==> src/rtl/imem_prog_loader.sv <==
// Byte-serial program loader: synchronises the loader pins, streams bytes into the
// instruction memory, verifies an XOR checksum and restarts the core on success.
module imem_prog_loader #(
    parameter int IMEM_SZ     = 16,
    parameter int ADDR_W      = 4,
    parameter int DATA_W      = 8,
    parameter int SYNC_STAGES = 2
) (
    input  logic              clk,
    input  logic              rst,
    input  logic              load_req,
    input  logic              data_strb,
    input  logic [DATA_W-1:0] data_in,
    output logic              imem_we,
    output logic [ADDR_W-1:0] imem_waddr,
    output logic [DATA_W-1:0] imem_wdata,
    output logic              core_halt,
    output logic              core_rst,
    output logic              load_done,
    output logic              load_err,
    output logic [ADDR_W:0]   load_cnt
);

    typedef enum logic [1:0] {
        ST_RUN,
        ST_LOAD,
        ST_CHECK,
        ST_ERR
    } state_t;

    localparam logic [ADDR_W:0] LAST_CNT = (ADDR_W+1)'(IMEM_SZ - 1);

    // ------------------------------------------------------------------
    // Pin synchronisers and rising-edge detectors
    // ------------------------------------------------------------------
    logic [SYNC_STAGES-1:0] req_sync;
    logic [SYNC_STAGES-1:0] strb_sync;
    logic [DATA_W-1:0]      data_sync [SYNC_STAGES];
    logic                   req_prev;
    logic                   strb_prev;
    logic                   req_edge;
    logic                   strb_edge;
    logic [DATA_W-1:0]      data_q;

    // NOTE: sequential state is written with <= only, so every flop samples the
    // pre-edge value of its neighbour and the shift chain advances one stage per clock.
    always_ff @(posedge clk) begin
        if (rst) begin
            req_sync  <= '0;
            strb_sync <= '0;
            // NOTE: the data synchroniser is a small flop chain, not a RAM, so it is
            // cleared with the rest of the pipeline to keep the reset state fully known.
            for (int i = 0; i < SYNC_STAGES; i++) begin
                data_sync[i] <= '0;
            end
            req_prev  <= 1'b0;
            strb_prev <= 1'b0;
            req_edge  <= 1'b0;
            strb_edge <= 1'b0;
            data_q    <= '0;
        end else begin
            req_sync     <= {req_sync[SYNC_STAGES-2:0], load_req};
            strb_sync    <= {strb_sync[SYNC_STAGES-2:0], data_strb};
            data_sync[0] <= data_in;
            for (int i = 1; i < SYNC_STAGES; i++) begin
                data_sync[i] <= data_sync[i-1];
            end
            req_prev  <= req_sync[SYNC_STAGES-1];
            strb_prev <= strb_sync[SYNC_STAGES-1];
            req_edge  <= req_sync[SYNC_STAGES-1] & ~req_prev;
            strb_edge <= strb_sync[SYNC_STAGES-1] & ~strb_prev;
            // Byte travels the same depth as the strobe so it lines up with strb_edge.
            data_q    <= data_sync[SYNC_STAGES-1];
        end
    end

    // ------------------------------------------------------------------
    // Load control FSM
    // ------------------------------------------------------------------
    state_t            state, state_d;
    logic [ADDR_W:0]   cnt_d;
    logic [DATA_W-1:0] csum, csum_d;
    logic              we_d;
    logic [ADDR_W-1:0] waddr_d;
    logic [DATA_W-1:0] wdata_d;
    logic              halt_d;
    logic              crst_d;
    logic              done_d;
    logic              err_d;

    always_ff @(posedge clk) begin
        if (rst) begin
            state      <= ST_RUN;
            load_cnt   <= '0;
            csum       <= '0;
            imem_we    <= 1'b0;
            imem_waddr <= '0;
            imem_wdata <= '0;
            core_halt  <= 1'b0;
            core_rst   <= 1'b0;
            load_done  <= 1'b0;
            load_err   <= 1'b0;
        end else begin
            state      <= state_d;
            load_cnt   <= cnt_d;
            csum       <= csum_d;
            imem_we    <= we_d;
            imem_waddr <= waddr_d;
            imem_wdata <= wdata_d;
            core_halt  <= halt_d;
            core_rst   <= crst_d;
            load_done  <= done_d;
            load_err   <= err_d;
        end
    end

    // NOTE: every signal assigned here gets a default first, so no path can leave
    // one unassigned and infer a latch.
    always_comb begin
        state_d = state;
        cnt_d   = load_cnt;
        csum_d  = csum;
        we_d    = 1'b0;
        waddr_d = imem_waddr;
        wdata_d = imem_wdata;
        crst_d  = 1'b0;
        done_d  = load_done;
        err_d   = load_err;

        if (req_edge) begin
            // A load request from any state (re)starts the load; a coincident strobe is dropped.
            state_d = ST_LOAD;
            cnt_d   = '0;
            csum_d  = '0;
            done_d  = 1'b0;
            err_d   = 1'b0;
        end else if (strb_edge) begin
            case (state)
                ST_LOAD: begin
                    we_d    = 1'b1;
                    waddr_d = load_cnt[ADDR_W-1:0];
                    wdata_d = data_q;
                    csum_d  = csum ^ data_q;
                    cnt_d   = load_cnt + 1'b1;
                    if (load_cnt == LAST_CNT) begin
                        state_d = ST_CHECK;
                    end
                end
                ST_CHECK: begin
                    if (data_q == csum) begin
                        done_d  = 1'b1;
                        crst_d  = 1'b1;
                        state_d = ST_RUN;
                    end else begin
                        err_d   = 1'b1;
                        state_d = ST_ERR;
                    end
                end
                default: begin
                end
            endcase
        end

        // Halt stays up through the core_rst cycle so both drop together.
        halt_d = (state_d != ST_RUN) || crst_d;
    end

endmodule

==> config.mk <==
export PLATFORM = ihp-sg13g2
export DESIGN_NAME = imem_prog_loader
export DESIGN_NICKNAME = d
export VERILOG_FILES = /design/src/rtl/imem_prog_loader.sv
export SDC_FILE = /design/constraint.sdc
export NUM_CORES = 1
export LEC_CHECK = 0
export ABC_AREA = 1
export BUFFER_PORTS_ARGS = -buffer_cell sg13g2_buf_2
export CORE_ASPECT_RATIO = 2
export CORE_MARGIN = 22
export CORE_UTILIZATION = 50
export CTS_CLUSTER_SIZE = 8
export DETAILED_ROUTE_END_ITERATION = 6
export MAX_ROUTING_LAYER = Metal4
export PLACE_DENSITY = 0.84
export SLEW_MARGIN = 20
export SYNTH_ARGS = -nofsm -noshare
export SYNTH_HDL_FRONTEND = slang
export SYNTH_SLANG_ARGS = --single-unit
==> constraint.sdc <==
create_clock -name clk -period 1.3 [get_ports clk]
set_input_delay 0.065 -clock clk [delete_from_list [all_inputs] [get_ports clk]]
set_output_delay 0.065 -clock clk [all_outputs]
set_load 0.01 [all_outputs]
==> ihp-sg13g2_excerpts/config.mk <==
# Some lines of ihp-sg13g2/config.mk
# A value set with ?= is a default, which the design's own settings replace.
export DONT_USE_CELLS += \
sg13g2_lgcp_1 \
sg13g2_sighold \
sg13g2_slgcp_1 \
sg13g2_dfrbp_2
export IO_PLACER_V ?= Metal2
export IO_PLACER_H ?= Metal3
export CORE_MARGIN ?= 17.5
export PLACE_DENSITY ?= 0.65
export MIN_ROUTING_LAYER    ?= Metal2
export MAX_ROUTING_LAYER    ?= Metal5
==> ihp-sg13g2_excerpts/tech.lef <==
# Some lines of ihp-sg13g2/lef/sg13g2_tech.lef
LAYER Metal2
  TYPE ROUTING ;
  DIRECTION VERTICAL ;
  PITCH 0.48 ;
  WIDTH 0.20 ;
END Metal2
LAYER Metal3
  TYPE ROUTING ;
  DIRECTION HORIZONTAL ;
  PITCH 0.42 ;
  WIDTH 0.20 ;
END Metal3
LAYER Metal4
  TYPE ROUTING ;
  DIRECTION VERTICAL ;
  PITCH 0.48 ;
  WIDTH 0.20 ;
END Metal4
LAYER Metal5
  TYPE ROUTING ;
  DIRECTION HORIZONTAL ;
  PITCH 0.42 ;
  WIDTH 0.20 ;
END Metal5
# Some lines of ihp-sg13g2/lef/sg13g2_stdcell.lef
SITE CoreSite
  CLASS CORE ;
  SIZE 0.48 BY 3.78 ;
END CoreSite
==> ihp-sg13g2_excerpts/setRC.tcl <==
# Some lines of ihp-sg13g2/setRC.tcl
# kohm/um and pF/um, for estimates until the routed wires are extracted.
set_layer_rc -layer Metal2 -resistance 2.53519E-03 -capacitance 1.69121E-04
set_layer_rc -layer Metal3 -resistance 1.54329E-03 -capacitance 1.82832E-04
set_layer_rc -layer Metal4 -resistance 6.31424E-04 -capacitance 1.66454E-04
set_layer_rc -layer Metal5 -resistance 6.84051E-04 -capacitance 8.57431E-05
set_wire_rc -signal -resistance 2.07259E-03 -capacitance 1.73072E-04
set_wire_rc -clock -resistance 2.48603E-03 -capacitance 1.44812E-04
==> ihp-sg13g2_excerpts/cells.lib <==
/* Excerpt of the cell library that the flow read, with its values unchanged. Cells: for some kinds
   of gate, the type with the most total area after synthesis (run 1). It also covers part of the
   worst setup path after synthesis (run 1). Delay tables are given for some arcs of that path.
   Other cells, attributes and tables are omitted. */
/* ihp-sg13g2/lib/sg13g2_stdcell_typ_1p20V_25C.lib */
library (sg13g2_stdcell_typ_1p20V_25C) {
  delay_model : table_lookup;
  capacitive_load_unit (1,pf);
  leakage_power_unit : "1pW";
  time_unit : "1ns";
  voltage_unit : "1V";
  input_threshold_pct_fall : 50;
  input_threshold_pct_rise : 50;
  nom_temperature : 25;
  nom_voltage : 1.2;
  output_threshold_pct_fall : 50;
  output_threshold_pct_rise : 50;
  slew_lower_threshold_pct_fall : 20;
  slew_lower_threshold_pct_rise : 20;
  slew_upper_threshold_pct_fall : 80;
  slew_upper_threshold_pct_rise : 80;
  operating_conditions (sg13g2_stdcell_typ_1p20V_25C) {
    process : 1;
    temperature : 25;
    voltage : 1.2;
  }
  lu_table_template (TIMING_DELAY_7x7ds1) {
    variable_1 : input_net_transition;
    variable_2 : total_output_net_capacitance;
  }
  cell (sg13g2_a21oi_1) {
    area : 9.072;
    cell_leakage_power : 114.477;
    pin (Y) {
      direction : "output";
      function : "!((A1*A2)+B1)";
      max_capacitance : 0.3;
    }
    pin (A1) {
      direction : "input";
      capacitance : 0.00301392;
      rise_capacitance : 0.00298592;
      fall_capacitance : 0.00304192;
    }
    pin (A2) {
      direction : "input";
      capacitance : 0.00304949;
      rise_capacitance : 0.00309582;
      fall_capacitance : 0.00300316;
    }
    pin (B1) {
      direction : "input";
      capacitance : 0.00287829;
      rise_capacitance : 0.0029488;
      fall_capacitance : 0.00280779;
    }
  }
  cell (sg13g2_dfrbpq_1) {
    area : 48.9888;
    cell_leakage_power : 510.516;
    pin (Q) {
      direction : "output";
      function : "IQ";
      max_capacitance : 0.3;
    }
    pin (CLK) {
      direction : "input";
      capacitance : 0.00276968;
      rise_capacitance : 0.00296935;
      fall_capacitance : 0.00253673;
    }
    pin (D) {
      direction : "input";
      capacitance : 0.00141962;
      rise_capacitance : 0.00140953;
      fall_capacitance : 0.00142972;
    }
    pin (RESET_B) {
      direction : "input";
      capacitance : 0.00508666;
      rise_capacitance : 0.00509659;
      fall_capacitance : 0.00507838;
    }
    ff (IQ,IQN) {
      clear : "RESET_B'";
      clocked_on : "CLK";
      next_state : "D";
    }
  }
  cell (sg13g2_nand3_1) {
    area : 9.072;
    pin (Y) {
      direction : "output";
      function : "!(A*B*C)";
      max_capacitance : 0.3;
      timing () {
        related_pin : "A";
        timing_sense : negative_unate;
        timing_type : combinational;
        cell_fall (TIMING_DELAY_7x7ds1) {
          index_1 ("0.0186, 0.0966, 0.174, 0.3294, 0.6408, 1.263, 2.5074");
          index_2 ("0.001, 0.0234, 0.039, 0.0648, 0.108, 0.18, 0.3");
          values ( \
            "0.0439296, 0.180243, 0.273306, 0.426913, 0.684112, 1.11264, 1.82685", \
            "0.0694206, 0.217081, 0.310674, 0.464647, 0.722055, 1.15111, 1.86538", \
            "0.0856332, 0.252329, 0.347774, 0.502035, 0.759518, 1.18809, 1.90242", \
            "0.108146, 0.311207, 0.416124, 0.575859, 0.834069, 1.2623, 1.97746", \
            "0.140848, 0.401689, 0.527262, 0.708536, 0.98259, 1.41476, 2.12781", \
            "0.187646, 0.531913, 0.692326, 0.915855, 1.23504, 1.70455, 2.43509", \
            "0.254861, 0.712685, 0.926169, 1.21319, 1.61689, 2.17871, 2.99382" \
          );
        }
      }
    }
    pin (A) {
      direction : "input";
      capacitance : 0.00287977;
      rise_capacitance : 0.00291574;
      fall_capacitance : 0.0028438;
    }
    pin (B) {
      direction : "input";
      capacitance : 0.00300949;
      rise_capacitance : 0.00311491;
      fall_capacitance : 0.00290407;
    }
    pin (C) {
      direction : "input";
      capacitance : 0.00297917;
      rise_capacitance : 0.00310025;
      fall_capacitance : 0.00285809;
    }
  }
  cell (sg13g2_nor2b_1) {
    area : 9.072;
    cell_leakage_power : 130.258;
    pin (Y) {
      direction : "output";
      function : "!(A+!B_N)";
      max_capacitance : 0.3;
    }
    pin (A) {
      direction : "input";
      capacitance : 0.00292348;
      rise_capacitance : 0.00299738;
      fall_capacitance : 0.00284958;
    }
    pin (B_N) {
      direction : "input";
      capacitance : 0.00226593;
      rise_capacitance : 0.00229613;
      fall_capacitance : 0.00223574;
    }
  }
  cell (sg13g2_o21ai_1) {
    area : 9.072;
    cell_leakage_power : 126.64;
    pin (Y) {
      direction : "output";
      function : "!((A1+A2)*B1)";
      max_capacitance : 0.3;
      timing () {
        related_pin : "A2";
        timing_sense : negative_unate;
        timing_type : combinational;
        cell_fall (TIMING_DELAY_7x7ds1) {
          index_1 ("0.0186, 0.0966, 0.174, 0.3294, 0.6408, 1.263, 2.5074");
          index_2 ("0.001, 0.0234, 0.039, 0.0648, 0.108, 0.18, 0.3");
          values ( \
            "0.0393224, 0.133673, 0.19786, 0.304057, 0.481726, 0.777599, 1.27088", \
            "0.0625656, 0.168741, 0.233757, 0.340186, 0.518086, 0.81456, 1.30742", \
            "0.0752713, 0.197652, 0.26575, 0.373535, 0.551716, 0.848064, 1.34173", \
            "0.0903018, 0.244209, 0.320506, 0.435625, 0.617644, 0.914489, 1.40805", \
            "0.105905, 0.314431, 0.408094, 0.540585, 0.739224, 1.04678, 1.54334", \
            "0.119384, 0.412472, 0.536391, 0.703169, 0.938571, 1.28172, 1.80436", \
            "0.127418, 0.532428, 0.707497, 0.935265, 1.23622, 1.65535, 2.25106" \
          );
        }
      }
    }
    pin (A1) {
      direction : "input";
      capacitance : 0.00337155;
      rise_capacitance : 0.00346418;
      fall_capacitance : 0.00327892;
    }
    pin (A2) {
      direction : "input";
      capacitance : 0.0033406;
      rise_capacitance : 0.00352754;
      fall_capacitance : 0.00315366;
    }
    pin (B1) {
      direction : "input";
      capacitance : 0.00320963;
      rise_capacitance : 0.00329962;
      fall_capacitance : 0.00311964;
    }
  }
  cell (sg13g2_xnor2_1) {
    area : 14.5152;
    cell_leakage_power : 194.767;
    pin (Y) {
      direction : "output";
      function : "!(A^B)";
      max_capacitance : 0.3;
    }
    pin (A) {
      direction : "input";
      capacitance : 0.00562179;
      rise_capacitance : 0.00565498;
      fall_capacitance : 0.0055886;
    }
    pin (B) {
      direction : "input";
      capacitance : 0.00508831;
      rise_capacitance : 0.00510961;
      fall_capacitance : 0.00506701;
    }
  }
}
**After elaboration in Yosys (flattened, before gate mapping)**

Memories as Yosys holds them, arrays and structs flattened. A register that Yosys moved wholly into a read port is not among the register bits.
Cells that the tools add are included.

- Flip-flop bits (word level): 40
- Bits in writable memories: 16
- Bits of input ports: 12
- Memories kept: 1

- Add/sub/neg operators: 1
- Eq/ne operators: 4
- Multiplexer cells: 15
- Bitwise gates (word level): 10
- Reduce and logical (&&, ||, !) cells: 8

Memories:

| name | words | width | read ports | clocked after Yosys merged registers in | wr ports | line | RTL |
|---|---|---|---|---|---|---|---|
| data_sync | 2 | 8 | 2 | 1 | 2 | 38 | `logic [DATA_W-1:0] data_sync [SYNC_STAGES];` |

Operators with widths:

| cell | count |
|---|---|
| 8-bit 2-to-1 mux | 2 |
| 3-bit AND reduction | 3 |
| 8-bit == test | 1 |
| 1-bit 2-to-1 mux | 8 |
| 2-bit 2-to-1 mux | 4 |
| 8-bit XOR | 1 |
| 5-bit by 1-bit adder with 5-bit output, second input constant | 1 |
| 5-bit by 4-bit == test with 1-bit output, second input constant | 1 |
| 1-bit NOT | 5 |
| 2-bit case mux with 2 select lines | 1 |
| 3-bit OR reduction | 1 |
| 1-bit AND | 2 |
| 2-bit by 1-bit == test with 1-bit output, second input constant | 1 |
| 2-bit == test, second input constant | 1 |
| 1-bit OR | 2 |
| 2-bit AND reduction | 1 |
| 2-bit nonzero test | 1 |
| 2-bit OR reduction | 1 |
| 1-bit logical OR | 1 |

**Depth between registers and ports, before layout**

Gate-level depths: netlist (run 1).

- Depth after elaboration: 7
- Mapped depth: 9
- Mapped depth without buffers: 8

**Worst setup path before layout (run 1)**

No wires, ideal clock.

- Path type: register to register
- From: reg state[1]
- To: reg imem_waddr[1]
- Library setup time: 0.122 ns
- Arrival: 0.748 ns
- Required time: 1.178 ns
- Path slack: 0.430 ns
- Cell stages (with the launch flop): 8
- Buffers on the path: 2
- Cell sequence: dfrbpq_1 inv_4 nand3_1 buf_4 nor2_2 buf_8 o21ai_1 a21oi_2

- Word-level cells in the longest chain between the ends: 2

Ends and longest elaborated chain:

| item | line | RTL |
|---|---|---|
| start, declared | 80 | `state_t state, state_d;` |
| start signal, assigned | 104 | `state <= state_d;` |
| 2-bit by 1-bit == test with 1-bit output | 138 | `case (state)` |
| 3-bit AND reduction (no line) | n/a |  |
| end signal, assigned | 108 | `imem_waddr <= waddr_d;` |
| end, declared | 15 | `output logic [ADDR_W-1:0] imem_waddr,` |

Every way passes these cells.
A chain may end at the register's enable or synchronous reset.

**Final worst setup path (run 1)**

- From: reg state[1]
- To: reg csum[6]

- Word-level cells in the longest chain between the ends: 2

Ends and longest elaborated chain:

| item | line | RTL |
|---|---|---|
| 2-bit by 1-bit == test with 1-bit output | 138 |  |
| 2-bit AND reduction (no line) | n/a |  |
| end signal, assigned | 106 | `csum <= csum_d;` |
| end, declared | 82 | `logic [DATA_W-1:0] csum, csum_d;` |

Every way passes these cells.

**Use of the excerpt's cells after synthesis (run 1)**

Instances and area:

| cell type | count | area of all instances (um^2) |
|---|---|---|
| dfrbpq_1 | 64 | 3135.3 |
| nor2b_1 | 30 | 272.2 |
| o21ai_1 | 19 | 172.4 |
| a21oi_1 | 16 | 145.2 |
| xnor2_1 | 9 | 130.6 |
| nand3_1 | 3 | 27.2 |
| types not in the excerpt (18) | 84 | 743.9 |
| all cells | 225 | 4626.7 |

**Slew, load and delay along the worst setup path after synthesis (run 1)**

No wires, ideal clock.

- Path type: register to register
- Clock arrival at the launching flip-flop: 0.0000 ns

Arcs:

| cell type | pins | transitions | slew at the input (ns) | fanout | load capacitance (pF) | cell delay (ns) |
|---|---|---|---|---|---|---|
| dfrbpq_1 | CLK to Q | rise to fall | 0.0000 | 2 | 0.0139 | 0.1768 |
| inv_4 | A to Y | fall to rise | 0.0514 | 3 | 0.0091 | 0.0297 |
| nand3_1 | A to Y | rise to fall | 0.0230 | 1 | 0.0036 | 0.0609 |
| buf_4 | A to X | fall to fall | 0.0572 | 7 | 0.0282 | 0.0999 |
| nor2_2 | B to Y | fall to rise | 0.0373 | 6 | 0.0333 | 0.1367 |
| buf_8 | A to X | rise to rise | 0.1542 | 10 | 0.0348 | 0.1257 |
| o21ai_1 | A2 to Y | rise to fall | 0.0367 | 1 | 0.0055 | 0.0642 |
| a21oi_2 | B1 to Y | fall to rise | 0.0562 | 1 | 0.0014 | 0.0540 |

- Arrival: 0.7479 ns
- Required time: 1.1783 ns
- Path slack: 0.4303 ns

==> results of run 1 <==
[worst max-delay path, cell delays in order, from the launching register on]
cell and delay, ps:
sg13g2_dfrbpq_1 190, sg13g2_inv_4 30, sg13g2_nand3_1 100, sg13g2_buf_1 160, sg13g2_inv_2 100, sg13g2_buf_1 190
sg13g2_o21ai_1 100, sg13g2_a21oi_1 110
[cells in the final DEF, fill, tap and decap left out]
| cell type | n |
|---|---|
| sg13g2_a21oi_1 | 16 |
| sg13g2_a21oi_2 | 9 |
| sg13g2_and3_1 | 1 |
| sg13g2_buf_1 | 14 |
| sg13g2_buf_2 | 34 |
| sg13g2_buf_4 | 1 |
| sg13g2_buf_8 | 16 |
| sg13g2_dfrbpq_1 | 64 |
| sg13g2_dlygate4sd3_1 | 11 |
| sg13g2_inv_1 | 20 |
| sg13g2_inv_2 | 2 |
| sg13g2_inv_4 | 1 |
| sg13g2_nand2_1 | 11 |
| sg13g2_nand2_2 | 2 |
| sg13g2_nand2b_1 | 2 |
| sg13g2_nand2b_2 | 1 |
| sg13g2_nand3_1 | 3 |
| sg13g2_nor2_1 | 16 |
| sg13g2_nor2_2 | 2 |
| sg13g2_nor2b_1 | 30 |
| sg13g2_nor3_1 | 6 |
| sg13g2_nor3_2 | 1 |
| sg13g2_o21ai_1 | 19 |
| sg13g2_tiehi | 64 |
| sg13g2_xnor2_1 | 9 |
[registers in the layout, indices dropped and copies added (netlist names), 2 cells and up]
| name | flops |
|---|---|
| csum | 8 |
| data_q | 8 |
| data_sync | 16 |
| imem_waddr | 4 |
| imem_wdata | 8 |
| load_cnt | 5 |
| req_sync | 2 |
| state | 2 |
| strb_sync | 2 |
[power by group through the flow]
stage               Clock (mW)  Sequential [mW]  Combinational (mW)
floorplan                    0             2.74              0.0722
global placement             0             2.74              0.0960
detailed placement           0             2.74               0.100
CTS                       1.45             2.72               0.121
global route              1.51             2.72               0.141
finish                    1.42             2.72               0.126
[cells by family after synthesis]
family                 Yosys count  synth area share [%]
other                            1                 0.157
AO/OA/AOI/OAI                   44                  9.69
AND/OR/NAND/NOR                 75                  14.2
XOR/XNOR                         9                  2.82
flip-flops                      64                  67.8
buffers and inverters           32                  5.41
[final timing paths]
check | startpoint | end | cells after the start
setup / recovery | state[1] | csum[6] | 7
setup reg to reg | state[1] | csum[6] | 7
hold reg to reg | req_prev | req_edge | 1
hold / removal | req_prev | req_edge | 1
[per-layer routing]
layer	GRT usage, %	wire, µm
Metal5	-	0
Metal4	0	141
Metal3	6.11	2260
Metal2	15.6	4490
[through the flow]
stage                     instances  hold slack, ps  util (%)  power [mW]
final                           355             235      66.4        4.26
after global routing            355             233      66.4        4.37
after CTS                       355             236      66.4        4.28
after detailed placement        327             221      60.1        2.84
after global placement          327             218      60.1        2.84
after floorplan                 288             155         -        2.81
[final cells by class]
type / instances / area (µm²)
Multi-Input combinational cell: 128 / 1230
Tie cell: 64 / 464
Fill cell: 426 / 3000
Inverter: 23 / 134
Clock buffer: 17 / 392
Timing Repair Buffer: 59 / 590
Sequential cell: 64 / 3140
==> metrics, run 1 <==
status=finished with violations; violations in the final reports=max-fanout violations; setup skew after layout=~3.3 ps; critical path class=flip-flop to flip-flop; crit path DAT=about 1300 ps; most repeated cell in the gate-level netlist after synthesis=sg13g2_dfrbpq_1; clock latency on the worst-skew pair=between 300 and 400 ps; Tightest Hold Check Type=flip-flop to flip-flop; Relative slew margins=between 90% and 100%; library cells used by synthesis=24; switching power as a share of total power=a little over an eighth; final wirelength=about 6900 µm; global-route wire length before repair=10900 µm; Layout Area Growth over Synthesis=28.6%; Cell Area, Synth=between 0.004 and 0.005 mm²; via count of the first global-routing pass=1677; master cell of the clock root buffer=sg13g2_buf_4; clock-pin slew on the worst setup and hold paths=around 30 ps; IO Port Bufs=33; pins over their fanout limit=1; sequential fraction of the synthesis area=between 60% and 70%; drc violations=0; final setup fails=0; PwrDens=~720 mW/mm²; total setup buffers inserted after CTS=0; DRC violation total after the first TritonRoute iteration=53; Vias=1685; detail-routed via count per cell=~4.7; routability cong.=approximately 0.60; share of power burned in registers=63.8%; DPL Wire Length=approximately 5100 µm; endpoint type of the worst setup path=flip-flop; Logic pwr share=under 10%; # H-tree levels=4; Top Ports=34; most common flop cell mapped by yosys=sg13g2_dfrbpq_1; Final Hold Viols=0; Max-cap violations=0; Synth Register Bits=between 60 and 70; clock period minus final worst setup slack=1130 ps; largest fanout on the critical path=8; setup ws final=around 170 ps; horizontal die dimension=around 110 µm; number of inserted diodes=0; Final period util=86.6%; post-route cell area=0.00595 mm²; Clock Tree Buf Depth=2; dominant cells by area after synthesis=sg13g2_dfrbpq_1 68%, sg13g2_nor2b_1 5.9%, sg13g2_o21ai_1 3.7%, sg13g2_a21oi_1 3.1%, sg13g2_a21oi_2 2.8%; die area=around 0.020 mm²; upper clock frequency limit=about 0.89 GHz; worst slack, placed=between 200 and 300 ps; Fin Setup TNS=0 ps; average footprint of a synthesized cell=slightly above 20 µm²; clock network fraction of design power=between 30% and 40%; dpl cell area=~0.0054 mm²; initial core utilization=between 50% and 60%; global-route usage over all layers=7.14%; design internal power=3.69 mW; library cell with the largest summed area after synthesis=sg13g2_dfrbpq_1; well-tap cell count=0; leading cell types by count after synthesis=64 x sg13g2_dfrbpq_1, 30 x sg13g2_nor2b_1, 20 x sg13g2_inv_1; floorplan row count=35; Mapped Cells=between 200 and 250; RSZ-0062 raised after global routing=false; flop-to-flop setup slack=approximately 170 ps; TritonCTS clock tree=built; net total in the final layout=approximately 370; required time worst endpoint=between 1000 and 1500 ps; maximum number of pins on one net before global-route repair=17; max-slew violation count=0; initial antenna violation count=0; vertical die dimension=roughly 180 µm; overall overflow remaining after global route=0; total leakage power=between 200 and 250 nW; remaining antenna violation count=0; share of the synthesized area in the top cell type=between 60% and 70%; clock tree sinks=between 60 and 70; switching power=~570 µW; number of buffers created by CTS=17; slew at the pin closest to its max-slew limit=between 150 and 200 ps; fraction of layout cells with a size suffix above 1=between 15 and 20%; TritonRoute pass-1 iters=4; nature of the critical path startpoint=flip-flop; post-CTS resize count=0; Max rail drop VDD=between 15 and 20 mV; Warnings, synthesis=1; hold buffer count at CTS=11; DR WL/cell=between 15 and 20 µm; floorplan core area=around 0.0090 mm²
Note: power is estimated with default switching activity, not from simulation.
==> inputs of run 2 (changes only) <==
- CORE_ASPECT_RATIO: 2 -> 1.75
- CORE_MARGIN: 22 -> not set
==> metrics, run 2 (synthesized netlist as in run 1, its figures left out) <==
die area=between 0.015 and 0.02 mm²; Vias=1661; initial core utilization=51.5%; routability cong.=about 0.59; drc violations=0; largest fanout on the critical path=8; routed length on Metal3=slightly above 2000 µm; multi-input combinational cell area=about 0.0012 mm²; pins over their fanout limit=1; DRC violation total after the first TritonRoute iteration=86; TritonCTS clock tree=built; max-slew violation count=0; # H-tree levels=4; Final period util=a little over four fifths; Relative slew margins=91.9%; clock period minus final worst setup slack=1090 ps; number of buffers created by CTS=17; global-route usage over all layers=between 8 and 9%; footprint of the flip-flops and latches=0.00314 mm²; cell family contributing the most delay on the critical path=buffers and inverters; Final Hold Viols=0; post-route cell area=~0.006 mm²; net total in the final layout=~370; fraction of layout cells with a size suffix above 1=roughly 19%; slew at the pin closest to its max-slew limit=between 200 and 250 ps; horizontal die dimension=108 µm; endpoint type of the worst setup path=flip-flop; vertical die dimension=roughly 160 µm; Post-Route Utilization=66.1%; Layout Area Growth over Synthesis=28.2%; PwrDens=a little over 700 mW/mm²; routed length on Metal4=roughly 140 µm; register with the most flip-flops=data_sync; nature of the critical path startpoint=flip-flop; via count of the first global-routing pass=1681; total leakage power=231 nW; critical path class=flip-flop to flip-flop; status=finished with violations; Metal2 wire length=~4300 µm; RSZ-0062 raised after global routing=false; Max rail drop VDD=between 9 and 10 mV; final wirelength=6550 µm; clock tree sinks=between 60 and 70; clock latency on the worst-skew pair=about 330 ps; violations in the final reports=max-fanout violations; Top cell by count, worst path=sg13g2_buf_1; floorplan row count=33; DR top layer=Metal4; number of cells in the finished layout apart from fillers=~350; required time worst endpoint=approximately 1500 ps; detail-routed via count per cell=approximately 4.7; leading cell types in the layout, fill and taps excluded=64 x sg13g2_dfrbpq_1, 64 x sg13g2_tiehi, 33 x sg13g2_buf_2, 30 x sg13g2_nor2b_1, 20 x sg13g2_inv_1; # placed instances=around 330; final setup fails=0; overall overflow remaining after global route=0; initial antenna violation count=0; cells traversed along the worst timing path=inv_4 -> nand3_1 -> buf_1 -> inv_2 -> buf_1 -> o21ai_1 -> a21oi_1; DPL Wire Length=between 4000 and 5000 µm; number of inserted diodes=0; crit path DAT=roughly 1300 ps; # fillers=between 400 and 500; total setup buffers inserted after CTS=0; global-route wire length before repair=about 11000 µm; DR WL/cell=about 19 µm; upper clock frequency limit=between 0.9 and 1 GHz; Top Ports=34; IO Port Bufs=33; maximum number of pins on one net before global-route repair=17; number of flip-flops in the largest register=16; Clock Tree Buf Depth=2; dpl cell area=roughly 0.0054 mm²; floorplan core area=roughly 0.0090 mm²; master cell of the clock root buffer=sg13g2_buf_4; clock-pin slew on the worst setup and hold paths=about 30 ps; Crit path depth=7; Fin Setup TNS=0 ps; well-tap cell count=0; final-layout worst hold slack=~240 ps; delay of the slowest critical-path stage=approximately 200 ps; Max-cap violations=0; hold path depth=1; cell with the largest stage delay on the worst path=sg13g2_dfrbpq_1; count of cells along the worst register-to-register path=7; Tightest Hold Check Type=flip-flop to flip-flop; remaining antenna violation count=0; TritonRoute pass-1 iters=4; number of buffers and inverters on the critical path=4; setup skew after layout=roughly 6.5 ps
[run 2: cell types whose count changed in the layout (fill, tap and decap cells not counted), sizes merged]
cell,before,now
buf,65,63
[run 2: final timing paths]
check / startpoint / to / slack [ps]
worst max register to register: state[1] / csum[7] / 210
worst min-delay path: req_prev / req_edge / 240
worst min register to register: req_prev / req_edge / 240
worst max-delay path: state[1] / csum[7] / 210
[run 2: power breakdown]
part	internal, mW	switching, mW
Sequential	2.71	0.00836
Combinational	0.0573	0.0672
Clock	0.925	0.503
Total	3.69	0.578
[run 2: what timing repair did]
| item | 4_1_cts | 5_1_grt |
|---|---|---|
| endpoints found under the hold margin | 14 | 0 |
| gates resized for setup | 0 | 0 |
| hold buffers | 11 | 0 |
| setup endpoints to repair | 0 | 0 |
[run 2: metal layers]
metal | up-vias | GRT usage (%)
Metal5 | - | -
Metal1 | 964 | -
Metal2 | 673 | 18.4
Metal3 | 24 | 6.73
Metal4 | 0 | 0.0532
[run 2: through the flow]
step	setup WS (ps)	power (mW)
floorplan	430	2.81
global placement	301	2.84
detailed placement	217	2.84
CTS	209	4.30
global route	85.4	4.41
finish	206	4.27
[run 2: final cells by class]
| class | instances | share of cell area, % |
|---|---|---|
| Clock buffer | 17 | 6.61 |
| Timing Repair Buffer | 57 | 9.66 |
| Multi-Input combinational cell | 128 | 20.8 |
| Inverter | 23 | 2.26 |
| Tie cell | 64 | 7.83 |
| Sequential cell | 64 | 52.8 |
==> inputs of run 3 (changes only) <==
- ABC_AREA: 1 -> 0
- PLACE_DENSITY: 0.84 -> 0.87
- clock period: 1.3 -> 0.97 ns (I/O delays scaled with it)
==> metrics, run 3 <==
endpoint type of the worst setup path=flip-flop; Metal2 usage=roughly a fifth; most common cell after layout, fill and taps aside=sg13g2_tiehi; Relative slew margins=approximately 91%; Final period util=96.9%; clock period minus final worst setup slack=940 ps; crit path DAT=around 1200 ps; largest fanout on the critical path=3; fraction of layout cells with a size suffix above 1=around a fifth; remaining antenna violation count=0; global-route wire length before repair=around 12000 µm; overall overflow remaining after global route=0; RSZ-0062 raised after global routing=true; initial core utilization=about half; design internal power=around 5.0 mW; maximum number of pins on one net before global-route repair=17; Warnings, synthesis=1; clock-pin slew on the worst setup and hold paths=approximately 30 ps; area fraction in and, or, nand and nor cells after synthesis=around a fifth; number of flip-flops in the largest register=16; routability cong.=slightly below 0.6; Top Ports=34; register with the most flip-flops=data_sync; Tightest Hold Check Type=primary input to flip-flop; average footprint of a synthesized cell=around 20 µm²; GR peak layer=Metal2; final wirelength=~7600 µm; status=finished with violations; number of inserted diodes=0; pins over their fanout limit=1; Clock Tree Buf Depth=2; leading cell types by count after synthesis=64 x sg13g2_dfrbpq_1, 32 x sg13g2_nor2b_1, 28 x sg13g2_nand2_1; die area=about 0.018 mm²; vertical die dimension=163 µm; clock network fraction of design power=about a third; drc violations=0; IO Port Bufs=33; DPL Wire Length=roughly 5300 µm; # fillers=approximately 410; PwrDens=roughly 900 mW/mm²; DR WL/cell=20.1 µm; cell with the largest stage delay on the worst path=sg13g2_nor4_2; sequential fraction of the synthesis area=66.8%; nature of the critical path startpoint=flip-flop; max-slew violation count=0; net total in the final layout=around 390; main combinational cell family by area after synthesis=simple AND/OR/NAND/NOR gates; master cell of the clock root buffer=sg13g2_buf_4; number of buffers created by CTS=17; DRC violation total after the first TritonRoute iteration=91; leading cell types in the layout, fill and taps excluded=64 x sg13g2_tiehi, 53 x sg13g2_dfrbpq_1, 39 x sg13g2_buf_2, 32 x sg13g2_nor2b_1, 27 x sg13g2_nand2_1; Metal4 GRT Util=less than 1%; total leakage power=217 nW; library cells used by synthesis=23; TritonCTS clock tree=built; most repeated cell in the gate-level netlist after synthesis=sg13g2_dfrbpq_1; setup ws final=roughly 30 ps; most common flop cell mapped by yosys=sg13g2_dfrbpq_1; clock latency on the worst-skew pair=330 ps; setup skew after layout=about 3.5 ps; well-tap cell count=0; # H-tree levels=4; detail-routed via count per cell=4.96; worst slack, placed=-4.58 ps; global-route usage over all layers=under 10%; flop-to-flop setup slack=~30 ps; share of power burned in registers=between 60% and 70%; slew at the pin closest to its max-slew limit=approximately 220 ps; Cell Area, Synth=0.00470 mm²; upper clock frequency limit=approximately 1.1 GHz; initial antenna violation count=0; Max-cap violations=0; Vias=roughly 1900; final-layout worst hold slack=between 50 and 60 ps; critical path class=flip-flop to flip-flop; violations in the final reports=max-fanout violations; dpl cell area=0.00556 mm²; final setup fails=0; cells traversed along the worst timing path=xor2_1 -> nor4_2 -> nand4_1 -> and4_1; Logic pwr share=about 3.1%; cell family contributing the most delay on the critical path=simple AND/OR/NAND/NOR gates; floorplan row count=33; delay of the slowest critical-path stage=between 200 and 250 ps; switching power=788 µW; Max rail drop VDD=6.71 mV; via count of the first global-routing pass=1800; share of the synthesized area in the top cell type=approximately 67%; floorplan core area=a little over 0.009 mm²; Final Hold Viols=0; number of buffers and inverters on the critical path=0; Mapped Cells=~230; required time worst endpoint=approximately 1200 ps; post-synthesis mux area share=0%; TritonRoute pass-1 iters=4; dominant cells by area after synthesis=sg13g2_dfrbpq_1 67%, sg13g2_nor2b_1 6.2%, sg13g2_nand2_1 4.3%, sg13g2_nor2_1 4.2%, sg13g2_xnor2_1 4.0%; post-route cell area=~0.0063 mm²; xor/xnor share of the synthesized area=roughly 6.5%; switching power as a share of total power=between 10% and 20%; Synth Register Bits=64; clock tree sinks=64; horizontal die dimension=around 110 µm; Layout Area Growth over Synthesis=34.1%; Metal3 Usage GRT=roughly 6.6%; fraction of the mapped netlist area in compound gates=under 10%; library cell with the largest summed area after synthesis=sg13g2_dfrbpq_1
==> run 3: path summary, 6_finish.rpt <==
path,start,cells after the start,end
worst max-delay path,data_q[2],4,state[1]
worst max register to register,data_q[2],4,state[1]
worst min-delay path,rst,3,data_q[0]
worst min register to register,strb_prev,1,strb_edge
==> run 3: per-layer routing <==
layer	wire length, µm	up-vias
Metal5	0	-
Metal4	545	0
Metal3	2270	81
Metal1	-	1017
Metal2	4830	786
==> run 3: logic make-up (layout without fill, tap and decap cells) <==
family,count (synthesis),in the layout
AND/OR/NAND/NOR,105,105
flip-flops,64,64
buffers and inverters,23,108
XOR/XNOR,21,21
AO/OA/AOI/OAI,18,18
other,1,64
==> run 3: stage by stage <==
| step | cells | TNS, ps | power [mW] | util (%) |
|---|---|---|---|---|
| final | 380 | 0 | 5.74 | 69.2 |
| after global routing | 380 | -29.9 | 5.92 | 69.2 |
| after CTS | 374 | -1.18 | 5.77 | 67.9 |
| after detailed placement | 343 | -4.58 | 3.80 | 61.1 |
| after global placement | 343 | 0 | 3.80 | 61.1 |
| after floorplan | 295 | 0 | 3.76 | - |
==> run 3: area by class of cell <==
type | instances | area [µm²] | share of cell area, %
timing repair buffer | 79 | 802 | 12.7
multi-input combinational | 144 | 1420 | 22.5
sequential | 64 | 3160 | 50.1
inverter | 12 | 65.3 | 1.04
clock buffer | 17 | 392 | 6.22
tie | 64 | 464 | 7.38
==> run 3: repair_timing <==
action / 4_1_cts / 5_1_grt
pin swaps: 1 / 9
hold buffers: 13 / 0
endpoints found under the hold margin: 14 / 0
gates resized for setup: 2 / 21
setup buffers: 1 / 6
setup endpoints to repair: 4 / 22
==> run 3: power groups by stage <==
stage	Clock, mW	Combinational (mW)	Sequential, mW
2_1_floorplan	0	0.0932	3.67
3_3_place_gp	0	0.127	3.67
3_5_place_dp	0	0.132	3.67
4_1_cts	1.96	0.165	3.64
5_1_grt	2.08	0.196	3.64
6_report	1.92	0.177	3.64
==> run 3: worst min-delay path: cells and delay by family <==
kind / cells / cell delay, ps
buffers and inverters: 2 / 250
and+or+nand+nor: 1 / 50
